--- src/rtl/irq_controller.sv ---
// Platform interrupt aggregator: synchronises, latches and masks peripheral
// lines and offers a single-service claim/complete register port.
module irq_controller #(
    parameter int NUM_SOURCES = 8
) (
    input  logic                   clk,
    input  logic                   reset,
    input  logic [NUM_SOURCES-1:0] irq_src,
    input  logic                   bus_valid,
    input  logic                   bus_write,
    input  logic [1:0]             bus_addr,
    input  logic [31:0]            bus_wdata,
    output logic                   bus_ready,
    output logic [31:0]            bus_rdata,
    output logic                   ext_int
);
    localparam logic [NUM_SOURCES-1:0] LSB_ONE = NUM_SOURCES'(1'b1);
    localparam logic [NUM_SOURCES-1:0] ALL_ZERO = {NUM_SOURCES{1'b0}};

    typedef enum logic [0:0] {ST_IDLE = 1'b0, ST_RESP = 1'b1} bus_state_t;

    bus_state_t state_r, state_nxt_s;

    logic [NUM_SOURCES-1:0] s1_r, s2_r, s2_d_r;
    logic [NUM_SOURCES-1:0] pending_r, enable_r, edge_mode_r;
    logic                   busy_r;
    logic [4:0]             claimed_id_r;
    logic                   bus_ready_r, ext_int_r;
    logic [31:0]            bus_rdata_r;

    logic [NUM_SOURCES-1:0] req_s, lowest_s, rise_s, claim_clr_s, w1c_s, pending_nxt_s;
    logic [4:0]             winner_s;
    logic                   access_s, claim_s, complete_s, wr_enable_s, wr_edge_s;
    logic [31:0]            rdata_nxt_s;
    logic                   unused_wdata_s;

    function automatic logic [4:0] lowest_id(input logic [NUM_SOURCES-1:0] req);
        logic [4:0] id;
        id = 5'd0;
        for (int i = NUM_SOURCES - 1; i >= 0; i--) begin
            if (req[i]) begin
                id = 5'(i + 1);
            end else begin
                id = id;
            end
        end
        return id;
    endfunction

    assign req_s          = pending_r & enable_r;
    assign lowest_s       = req_s & (~req_s + LSB_ONE);
    assign winner_s       = lowest_id(req_s);
    assign rise_s         = s2_r & ~s2_d_r;
    assign claim_clr_s    = claim_s ? (lowest_s & edge_mode_r) : ALL_ZERO;
    // Edge sources: a new rise beats a same-cycle claim or W1C clear.
    assign pending_nxt_s  = (edge_mode_r & (rise_s | (pending_r & ~(claim_clr_s | w1c_s))))
                          | (~edge_mode_r & s2_r);
    assign unused_wdata_s = ^bus_wdata;

    assign bus_ready = bus_ready_r;
    assign bus_rdata = bus_rdata_r;
    assign ext_int   = ext_int_r;

    // Bus FSM next state and register access decode.
    always_comb begin
        state_nxt_s = state_r;
        access_s    = 1'b0;
        claim_s     = 1'b0;
        complete_s  = 1'b0;
        wr_enable_s = 1'b0;
        wr_edge_s   = 1'b0;
        w1c_s       = ALL_ZERO;
        rdata_nxt_s = 32'd0;
        case (state_r)
            ST_IDLE: begin
                if (bus_valid) begin
                    state_nxt_s = ST_RESP;
                    access_s    = 1'b1;
                end else begin
                    state_nxt_s = ST_IDLE;
                end
            end
            ST_RESP: state_nxt_s = ST_IDLE;
            default: state_nxt_s = ST_IDLE;
        endcase
        if (access_s && bus_write) begin
            case (bus_addr)
                2'd0:    w1c_s       = bus_wdata[NUM_SOURCES-1:0] & edge_mode_r;
                2'd1:    wr_enable_s = 1'b1;
                2'd2:    wr_edge_s   = 1'b1;
                2'd3:    complete_s  = busy_r && (bus_wdata[4:0] == claimed_id_r);
                default: complete_s  = 1'b0;
            endcase
        end else if (access_s) begin
            case (bus_addr)
                2'd0:    rdata_nxt_s = 32'(pending_r);
                2'd1:    rdata_nxt_s = 32'(enable_r);
                2'd2:    rdata_nxt_s = 32'(edge_mode_r);
                2'd3: begin
                    if (!busy_r && (winner_s != 5'd0)) begin
                        claim_s     = 1'b1;
                        rdata_nxt_s = 32'(winner_s);
                    end else begin
                        claim_s     = 1'b0;
                    end
                end
                default: rdata_nxt_s = 32'd0;
            endcase
        end else begin
            rdata_nxt_s = 32'd0;
        end
    end

    // Bus FSM state and registered outputs.
    always_ff @(posedge clk or posedge reset) begin
        if (reset) begin
            state_r     <= ST_IDLE;
            bus_ready_r <= 1'b0;
            bus_rdata_r <= 32'd0;
            ext_int_r   <= 1'b0;
        end else begin
            state_r     <= state_nxt_s;
            bus_ready_r <= access_s;
            bus_rdata_r <= rdata_nxt_s;
            ext_int_r   <= ~busy_r & (|req_s);
        end
    end

    // Two-flop synchroniser plus delay stage for edge detection.
    always_ff @(posedge clk or posedge reset) begin
        if (reset) begin
            s1_r   <= ALL_ZERO;
            s2_r   <= ALL_ZERO;
            s2_d_r <= ALL_ZERO;
        end else begin
            s1_r   <= irq_src;
            s2_r   <= s1_r;
            s2_d_r <= s2_r;
        end
    end

    // Configuration, pending vector and service state.
    always_ff @(posedge clk or posedge reset) begin
        if (reset) begin
            enable_r     <= ALL_ZERO;
            edge_mode_r  <= {NUM_SOURCES{1'b1}};
            pending_r    <= ALL_ZERO;
            busy_r       <= 1'b0;
            claimed_id_r <= 5'd0;
        end else begin
            pending_r <= pending_nxt_s;
            if (wr_enable_s) begin
                enable_r <= bus_wdata[NUM_SOURCES-1:0];
            end else begin
                enable_r <= enable_r;
            end
            if (wr_edge_s) begin
                edge_mode_r <= bus_wdata[NUM_SOURCES-1:0];
            end else begin
                edge_mode_r <= edge_mode_r;
            end
            if (claim_s) begin
                busy_r       <= 1'b1;
                claimed_id_r <= winner_s;
            end else if (complete_s) begin
                busy_r       <= 1'b0;
                claimed_id_r <= claimed_id_r;
            end else begin
                busy_r       <= busy_r;
                claimed_id_r <= claimed_id_r;
            end
        end
    end
endmodule

--- config.mk ---
export PLATFORM = asap7
export DESIGN_NAME = irq_controller
export DESIGN_NICKNAME = d
export VERILOG_FILES = /design/src/rtl/irq_controller.sv
export SDC_FILE = /design/constraint.sdc
export NUM_CORES = 1
export LEC_CHECK = 0
export ABC_CLOCK_PERIOD_IN_PS = 540
export BUFFER_PORTS_ARGS = -buffer_cell BUFx2_ASAP7_75t_R
export CAP_MARGIN = 10
export CORE_MARGIN = 1.2
export CORE_UTILIZATION = 55
export CORNER = BC
export DETAILED_ROUTE_END_ITERATION = 16
export PLACE_DENSITY = 0.86
export SYNTH_ARGS = -nofsm -noshare
export SYNTH_HDL_FRONTEND = slang
export SYNTH_SLANG_ARGS = --single-unit
--- constraint.sdc ---
# times in ps, capacitances in fF
create_clock -name clk -period 540 [get_ports clk]
set_input_delay 108 -clock clk [delete_from_list [all_inputs] [get_ports clk]]
set_output_delay 108 -clock clk [all_outputs]
set_load 1 [all_outputs]
### Yosys cells after proc, flatten, opt, wreduce, memory -nomap -nowiden

Cells that the tools add are included.

* bits in registers: 89
* input port bits: 46
* output and inout port bits: 34
* word-level logic and storage cells: 73

* bitwise gates (word level): 18
* reductions and logical operators: 8
* multiplexer cells: 30
* add/sub/neg operators: 1
* eq/ne operators: 4

Operators with widths (number)
* 32-bit case mux with 4 select lines: 1
* 8-bit bitwise AND: 8
* 32-bit two-way mux: 2
* 5-bit two-way mux: 8
* 8-bit NOT: 4
* 8-bit two-way mux: 3
* 8-bit OR: 3
* 1-bit two-way mux: 14
* 8-bit by 1-bit adder with 8-bit output, second input constant: 1
* 8-bit OR reduction: 1
* 5-bit equality test: 1
* 5-bit nonzero test: 1
* 2-bit equality test, second input constant: 2
* 4-bit two-way mux: 1
* 1-bit logical AND: 3
* 2-bit by 1-bit equality test with 1-bit output, second input constant: 1
* 2-bit zero test: 1
* 1-bit NOT: 2
* 1-bit case mux with 2 select lines: 1
* 2-bit nonzero test: 1
* 1-bit bitwise AND: 1
* 1-bit zero test: 1

### Depth between registers and ports, before layout

Gate-level depths: netlist of the first run.

* word-level depth: 22
* mapped depth: 7
* gate-level depth less buffers: 5

### Least setup slack after synthesis of the first run

OpenSTA, ideal clock, no wires.

* path type: input port to flip-flop
* start: in bus_addr[1]
* end: reg edge_mode_r[1]
* setup time: 14.7 ps
* arrival time: 221.0 ps
* path buffers: 3
* required time: 525.3 ps
* stages: 7
* slack: 304.3 ps
* path through: BUFx6f > INVx4 > OR3x1 > BUFx2 > BUFx2 > NAND2x1 > OA21x2

* longest elaborated chain between the ends: 3

RTL lines
* start: declaration: line 11 `input logic [1:0] bus_addr,`
* 2-bit equality test: line 87 `case (bus_addr)`
* 1-bit two-way mux: line 87
* 1-bit two-way mux: line 86 `if (access_s && bus_write) begin`
* end signal: assignment: line 146 `edge_mode_r <= {NUM_SOURCES{1'b1}};`
* end signal: assignment: line 158 `edge_mode_r <= bus_wdata[NUM_SOURCES-1:0];`
* end signal: assignment: line 160 `edge_mode_r <= edge_mode_r;`
* end: declaration: line 25 `logic [NUM_SOURCES-1:0] pending_r, enable_r, edge_mode_r;`

No other way between the ends.
A chain may end at the register's enable or synchronous reset.

### Worst setup path after layout of the first run

* start: in bus_addr[1]
* end: reg pending_r[5]

* longest elaborated chain between the ends: 11
* elaborated cells on any way between the ends: 14
* those cells by class: 1 x eq/ne; 6 x mux; 6 x bitwise; 1 x reduce/logical

RTL lines
* 2-bit equality test: line 95 `case (bus_addr)`
* 1-bit two-way mux: line 95
* 1-bit two-way mux: line 94 `end else if (access_s) begin`
* 1-bit two-way mux: line 86
* 8-bit two-way mux: line 54 `assign claim_clr_s = claim_s ? (lowest_s & edge_mode_r) : ALL_ZERO;`
* 8-bit OR (*): line 56 `assign pending_nxt_s = (edge_mode_r & (rise_s | (pending_r & ~(claim_clr_s | w1c_s))))`
* 8-bit NOT (*): line 56
* 8-bit bitwise AND (*): line 56
* 8-bit OR (*): line 56
* 8-bit bitwise AND (*): line 56
* 8-bit OR (*): line 57 `| (~edge_mode_r & s2_r);`
* via pending_nxt_s[5]: line 31 `logic [NUM_SOURCES-1:0] req_s, lowest_s, rise_s, claim_clr_s, w1c_s, pending_nxt_s;`
* end signal: assignment: line 151 `pending_r <= pending_nxt_s;`
* end: declaration: line 25

Mark *: on every way through the listed nets, which the timed path passes. The rest lies on a longest branch.

==> flow_summary.json, run 1 <==
{
  "cts_setup_buffers": 0,
  "synth_compound_area_frac": 0.211,
  "period_needed_ps": 237,
  "ir_drop_mv": 1.86,
  "core_area_um2": 80.4,
  "setup-tns-final_ps": 0,
  "cts-root-buf": "BUFx2",
  "end_kind": "flip-flop",
  "track_usage": 0.0753,
  "nets": 433,
  "skew_ps": 3.04,
  "holdBufCountCts": 0,
  "clk_latency_ps": 44,
  "ys_seq_area_frac": 0.523,
  "drv_slew": 0,
  "utilization": 0.644,
  "wl_per_cell_um": 1.72,
  "ys_async_sr_fraction": 1.00,
  "cp.required_ps": 579,
  "cp.arrival_ps": 277,
  "port_buffers": 31,
  "synth_cell_types": 31,
  "num_vias": 2917,
  "grt_max_degree": 64,
  "die_area_um2": 132,
  "area_growth_pct": 13.5,
  "p_per_area_mw_per_mm2": 8320,
  "io_pins": 80,
  "drt-total-wl_um": 782,
  "seqCellArea_um2": 23.9,
  "ys_ff_latch": 63,
  "ys_warn_count": 1,
  "netlist_instances": 301,
  "synth_comb_area_leader": "compound AO/OA/AOI/OAI gates",
  "yosys-top-cells-count": "DFFASRHQNx1, BUFx2, INVx1",
  "die_w_um": 11.5,
  "p_leak_nw": 22.0,
  "fp.dieH_um": 11.5,
  "dp_slack_ps": 262,
  "synth-simple-area-share": 0.155,
  "route.detailed.drc": 0,
  "cts_tree": "built",
  "timing.reg2reg.setup_slack_ps": 340,
  "tightestPinTransition_ps": 209,
  "hp-class": "flip-flop to flip-flop",
  "fmax_mhz": 4210,
  "timing_worst_setup_path_type": "primary input to flip-flop",
  "clock_sinks": 63,
  "clkTransAtPathRegs_ps": 21,
  "yosysTopAreaCell": "DFFASRHQNx1",
  "syn_avg_cell_area_um2": 0.152,
  "synthAdderAreaFrac": 0,
  "grt_pass1_vias": 2758,
  "drive_gt1_frac": 0.272,
  "dpl.hpwl_um": 572,
  "drt_iter0_markers": 101,
  "synth_flop_cell": "DFFASRHQNx1",
  "synth_most_common_cell": "DFFASRHQNx1",
  "synth-xor-area-share": 0.00352,
  "period_share": 0.440,
  "cap_violations": 0,
  "cts_buffer_depth": 2,
  "post_synth_instance_area_um2": 45.6,
  "initial_core_util": 0.568,
  "cts_buffers": 9,
  "fillers": 418,
  "grt.overflow.total": 0,
  "synth_area_leaders": "DFFASRHQNx1, OA21x2, BUFx2",
  "hold_viol": 0,
  "place_congestion": 0.585,
  "slew-limit-headroom": 0.347,
  "crit_path_start_kind": "primary input",
  "status": "finished, final reports clean",
  "setup_viol": 0,
  "vias_per_cell": 6.41,
  "htreeDepth": 3,
  "row_count": 33,
  "grt_pass1_wl_um": 1290,
  "drt_pass1_iterations": 4,
  "rsz0062_at_grt": "no",
  "fin_ws_ps": 303,
  "cts_resized": 0,
  "crit_path_max_fanout": 18,
  "multi_input_comb_area_um2": 16.9,
  "antenna_cells": 0,
  "yosys.area.top_type_share": 0.523,
  "ant_nets": 0
}
## where the power goes
part           switching, mW  internal [mW]
sequential            0.0363          0.171
combinational         0.0511         0.0563
clock                 0.0568         0.0593
## metrics by stage
step	instance area, µm²	power [mW]	instances	hold WS, ps
6_report	51.8	0.431	455	29.4
5_1_grt	51.8	0.444	455	31.7
3_5_place_dp	50.4	0.318	442	31.2
2_1_floorplan	49.3	0.310	386	30.8
3_3_place_gp	50.4	0.315	442	30.9
4_1_cts	51.8	0.430	455	30.4
## cells by family after synthesis
kind of cell | Yosys count
flops | 63
simple gates | 75
xor+xnor | 1
other cells | 2
buf+inv | 77
compound gates | 83
## routing by layer
layer / vias up / global-route usage / wire length (µm)
M1: 1066 / - / -
M2: 1565 / 0.163 / 254
M3: 239 / 0.149 / 388
M4: 47 / 0.0286 / 99
M5: 0 / 0.0313 / 40
M6: 0 / 0 / 0
M7: - / 0 / 0
## worst max-delay path, stage by stage
cell and delay (ps):
BUFx2 33, INVx4 13, OR5x1 59, OR5x1 40, AO21x2 18
## placed cells by master (no fill, tap or decap), types with 9 or more instances in the layout
cell         netlist  final
DFFASRHQNx1       63     63
OR2x2              9      9
OA21x2            28     28
NOR2x1            10     10
NAND2x1           24     24
BUFx2             36     40
INVx1             35     34
TIEHIx1            1     63
TIELOx1            1     24
AO21x1            16     16
## flip-flops by register name, summed over array words and instances, names as in the netlist
| register | count |
|---|---|
| enable_r | 8 |
| busy_r | 1 |
| s2_d_r | 8 |
| edge_mode_r | 8 |
| ext_int | 1 |
| bus_rdata | 8 |
| bus_ready | 1 |
| pending_r | 8 |
| s1_r | 8 |
| s2_r | 8 |
| claimed_id_r | 4 |
## layout make-up
| class | instances | share of cell area |
|---|---|---|
| tie cells | 87 | 0.0735 |
| repair buffers | 31 | 0.0436 |
| multi-input cells | 159 | 0.326 |
| clock buffers | 13 | 0.0273 |
| inverters | 36 | 0.0315 |
| well taps | 66 | 0.0372 |
| flip-flops and latches | 63 | 0.461 |
## final timing paths
path,startpoint,endpoint,cells after the start
min in group asynchronous,reset,s1_r[1],2
hold / removal,s1_r[2],s2_r[2],1
setup reg to reg,pending_r[0],claimed_id_r[3],4
hold reg to reg,s1_r[2],s2_r[2],1
setup / recovery,bus_addr[1],pending_r[5],5
max in group asynchronous,reset,edge_mode_r[5],2
Note: power is estimated with default switching activity, not from simulation.
==> run 2, diff against run 1 <==
ABC_CLOCK_PERIOD_IN_PS = 220   (was 540)
clock period = 220 ps   (was 540 ps; I/O delays follow)
==> flow_summary.json, run 2 (synthesis gave the netlist of run 1 again) <==
{
  "power.switching_uw": 370,
  "fp.dieH_um": 11.5,
  "antenna_cells": 0,
  "drv_slew": 0,
  "drt_iter0_markers": 53,
  "area_growth_pct": 17.3,
  "seqPwrFrac": 0.458,
  "skew_ps": 3.91,
  "wl_per_cell_um": 1.67,
  "drt-total-wl_um": 796,
  "p_leak_nw": 23.4,
  "wl_m4_um": 98,
  "grt_pass1_wl_um": 1340,
  "tightestPinTransition_ps": 72.8,
  "crit_path_max_fanout": 8,
  "clkTransAtPathRegs_ps": 23,
  "hp-class": "primary input to flip-flop",
  "drive_gt1_frac": 0.311,
  "cts_setup_buffers": 0,
  "rsz0062_at_grt": "no",
  "cts_buffers": 9,
  "multi_input_comb_area_um2": 16.9,
  "p_per_area_mw_per_mm2": 20100,
  "dp_slack_ps": 18.7,
  "utilization": 0.666,
  "max_stage_delay_ps": 69,
  "critPathSlowestCell": "DFFASRHQNx1",
  "dpl.hpwl_um": 608,
  "cp_num_buf_inv": 0,
  "cts_tree": "built",
  "period_needed_ps": 191,
  "port_buffers": 31,
  "setup_viol": 0,
  "power_mw": 1.08,
  "seqCellArea_um2": 23.9,
  "initial_core_util": 0.568,
  "grt.overflow.total": 0,
  "cp_top_family": "simple AND/OR/NAND/NOR gates",
  "path_common_cell": "OR2x2",
  "p_sw_frac": 0.343,
  "io_pins": 80,
  "layout_common_cells": "DFFASRHQNx1, TIEHIx1, BUFx2, INVx1, OA21x2",
  "die_w_um": 11.5,
  "timing_worst_setup_path_type": "flip-flop to flip-flop",
  "cts-root-buf": "BUFx2",
  "comb_power_share": 0.277,
  "ir_drop_mv": 4.61,
  "crit_chain": "OR2x2 -> AND5x2 -> OR2x2 -> OA21x2",
  "drt_pass1_iterations": 4,
  "route.detailed.drc": 0,
  "fin_ws_ps": 29.0,
  "htreeDepth": 3,
  "wl_m3_um": 393,
  "clock_sinks": 63,
  "core_area_um2": 80.4,
  "m2_length_um": 264,
  "status": "finished, final reports clean",
  "die_area_um2": 132,
  "setup-tns-final_ps": 0,
  "track_usage": 0.0777,
  "cp.required_ps": 251,
  "slew-limit-headroom": 0.772,
  "clk_latency_ps": 45,
  "grt_max_degree": 33,
  "crit_path_start_kind": "flip-flop",
  "ant_nets": 0,
  "num_vias": 3066,
  "design_area_um2": 53.5,
  "cp.arrival_ps": 222,
  "fmax_mhz": 5240,
  "place_congestion": 0.578,
  "hold_viol": 0,
  "fillers": 446,
  "grt_pass1_vias": 2827,
  "internal-power_uw": 708,
  "cts_buffer_depth": 2,
  "row_count": 33,
  "timing.reg2reg.setup_slack_ps": 29,
  "p_clk_frac": 0.265,
  "vias_per_cell": 6.43,
  "nets": 453,
  "cap_violations": 0,
  "placed_area_um2": 51.5,
  "end_kind": "flip-flop",
  "period_share": 0.868
}
run 2: per-stage QoR:
stage	hold WS, ps	cells
6_report	6.71	477
5_1_grt	2.28	477
4_1_cts	4.67	477
3_5_place_dp	31.2	454
3_3_place_gp	30.9	454
2_1_floorplan	30.8	386
run 2: path summary, 6_finish.rpt:
path,startpoint,to,cells after the start
worst max register to register,enable_r[4],claimed_id_r[0],4
worst min register to register,s1_r[0],s2_r[0],1
max in group asynchronous,reset,edge_mode_r[0],3
min in group asynchronous,reset,s1_r[3],2
worst max-delay path,enable_r[4],claimed_id_r[0],4
worst min-delay path,irq_src[6],s1_r[6],2
run 2: cell type report:
type,instances,share of cell area
Clock buffer,13,0.0245
Clock inverter,2,0.00300
Inverter,36,0.0305
Multi-Input combinational cell,159,0.315
Sequential cell,63,0.446
Tap cell,66,0.0360
Tie cell,87,0.0711
Timing Repair Buffer,51,0.0738
run 2: repair_timing:
item                                    4_1_cts  5_1_grt
hold endpoints to repair                      8        0
hold buffers                                  8        0
resized for setup                             0        0
endpoints found under the setup margin        0        0
run 2: worst reg2reg max path, stage by stage, from the launching register on:
cell	delay, ps
DFFASRHQNx1	69
OR2x2	31
AND5x2	35
OR2x2	25
OA21x2	18
run 2: layer usage:
metal,share of wire,vias up,track usage
M1,-,1108,-
M2,0.33,1683,0.171
M3,0.49,231,0.152
M4,0.12,44,0.0309
M5,0.049,0,0.0301
M6,0,0,0
M7,0,-,0
run 2: power groups by stage:
stage | Clock (mW) | Combinational (mW) | Sequential, mW
2_1_floorplan | 0 | 0.281 | 0.479
3_3_place_gp | 0 | 0.287 | 0.501
3_5_place_dp | 0 | 0.292 | 0.503
4_1_cts | 0.291 | 0.296 | 0.492
5_1_grt | 0.304 | 0.313 | 0.498
6_report | 0.286 | 0.299 | 0.494
==> run 3, diff against run 2 <==
CORE_UTILIZATION = 54   (was 55)
PLACE_DENSITY = 0.84   (was 0.86)
SKIP_LAST_GASP = 1   (was not set)
==> flow_summary.json, run 3 (synthesis gave the netlist of run 1 again) <==
{
  "period_share": 0.874,
  "wl_m3_um": 403,
  "p_leak_nw": 23.7,
  "row_count": 33,
  "crit_path_start_kind": "flip-flop",
  "comb_power_share": 0.277,
  "drt-total-wl_um": 807,
  "power_mw": 1.08,
  "multi_input_comb_area_um2": 16.9,
  "antenna_cells": 0,
  "reg2reg_to": "claimed_id_r[3]",
  "slew-limit-headroom": 0.750,
  "r2r-start": "enable_r[4]",
  "initial_core_util": 0.561,
  "htreeDepth": 3,
  "grt.overflow.total": 0,
  "p_clk_frac": 0.264,
  "fillers": 439,
  "drive_gt1_frac": 0.313,
  "place_congestion": 0.580,
  "cts-root-buf": "BUFx2",
  "cts_buffer_depth": 2,
  "status": "finished, final reports clean",
  "grt_max_degree": 29,
  "clock_sinks": 63,
  "cts_setup_buffers": 0,
  "end_kind": "flip-flop",
  "hold_viol": 0,
  "m2_length_um": 273,
  "wl_per_cell_um": 1.69,
  "tightestPinTransition_ps": 80.2,
  "cts_buffers": 9,
  "clkTransAtPathRegs_ps": 25,
  "drt_pass1_iterations": 3,
  "drv_slew": 0,
  "internal-power_uw": 704,
  "die_area_um2": 134,
  "clk_latency_ps": 46,
  "power.switching_uw": 371,
  "skew_ps": 4.71,
  "cts_tree": "built",
  "dr.max_layer_used": "M5",
  "num_vias": 3036,
  "vias_per_cell": 6.35,
  "nets": 454,
  "die_w_um": 11.6,
  "hold_path_depth": 2,
  "wl_m4_um": 95,
  "timing.reg2reg.setup_slack_ps": 28,
  "track_usage": 0.0756,
  "period_needed_ps": 192,
  "setup-tns-final_ps": 0,
  "rsz0062_at_grt": "no",
  "ant_nets": 0,
  "reg2reg_depth": 4,
  "grt_pass1_vias": 2853,
  "layout_common_cells": "DFFASRHQNx1, TIEHIx1, BUFx2, INVx1, OA21x2",
  "crit_path_max_fanout": 8,
  "hold_path_end": "s1_r[3]",
  "area_growth_pct": 17.7,
  "fp.dieH_um": 11.6,
  "core_area_um2": 81.3,
  "drt_iter0_markers": 117,
  "setup_viol": 0,
  "cap_violations": 0,
  "hp-class": "primary input to flip-flop",
  "ir_drop_mv": 4.07,
  "hp-start": "irq_src[3]",
  "route.detailed.drc": 0,
  "cp.arrival_ps": 224,
  "seqPwrFrac": 0.459,
  "io_pins": 80,
  "grt_pass1_wl_um": 1320,
  "timing_worst_setup_path_type": "flip-flop to flip-flop",
  "dpl.hpwl_um": 606,
  "p_per_area_mw_per_mm2": 20000,
  "port_buffers": 31,
  "seqCellArea_um2": 23.9,
  "fmax_mhz": 5200,
  "p_sw_frac": 0.345,
  "cp.required_ps": 251
}
[run 3: changes by cell type in the layout (fill, tap and decap cells not counted)]
cell	change
BUFx6f	+2
BUFx8	-2
BUFx12	+1
BUFx2	+1
BUFx3	-1
[run 3: worst max path at each step]
stage / start / end / slack [ps] / cells past startpoint
after floorplan: reset / edge_mode_r[0] / 1 / 1
final: enable_r[4] / claimed_id_r[3] / 28 / 4
after global placement: bus_addr[1] / claimed_id_r[3] / 35 / 5
after global routing: enable_r[4] / claimed_id_r[3] / 26 / 4
after detailed placement: bus_addr[1] / claimed_id_r[3] / 34 / 5
after CTS: enable_r[4] / claimed_id_r[3] / 32 / 4
[run 3: what timing repair did]
item                      in CTS  in global routing
hold endpoints to repair       8                  0
hold buffers                   8                  0
resized for setup              0                  0
[run 3: critical path, stage by stage (launching register included)]
cell	delay, ps
DFFASRHQNx1	69
OR2x2	29
AND5x2	35
OR2x2	24
AO21x2	18
[run 3: final cells by class]
class,count,area share
Clock inverter,2,0.00299
Tap cell,66,0.0359
Timing Repair Buffer,52,0.0774
Inverter,36,0.0304
Tie cell,87,0.0709
Sequential cell,63,0.445
Clock buffer,13,0.0236
Multi-Input combinational cell,159,0.314
[run 3: metrics by stage]
stage	instances	util	setup WS [ps]	area, µm²	hold slack [ps]
2_1_floorplan	386	-	1.44	49.3	30.8
3_3_place_gp	455	0.635	35.3	51.7	30.9
3_5_place_dp	455	0.635	34.1	51.7	31.2
4_1_cts	478	0.660	32.1	53.7	5.81
5_1_grt	478	0.660	26.3	53.7	3.64
6_report	478	0.660	27.6	53.7	6.62
[run 3: power by group through the flow]
stage | combinational [mW] | clock, mW | sequential (mW)
after detailed placement | 0.292 | 0 | 0.503
final | 0.298 | 0.283 | 0.494
after global placement | 0.288 | 0 | 0.502
after global routing | 0.311 | 0.297 | 0.498
after CTS | 0.296 | 0.285 | 0.493
after floorplan | 0.281 | 0 | 0.479
[run 3: routing by layer]
| layer | up-vias | track usage |
|---|---|---|
| M1 | 1110 | - |
| M4 | 38 | 0.0302 |
| M3 | 213 | 0.151 |
| M2 | 1675 | 0.159 |
| M6 | 0 | 0 |
| M7 | - | 0 |
| M5 | 0 | 0.0317 |
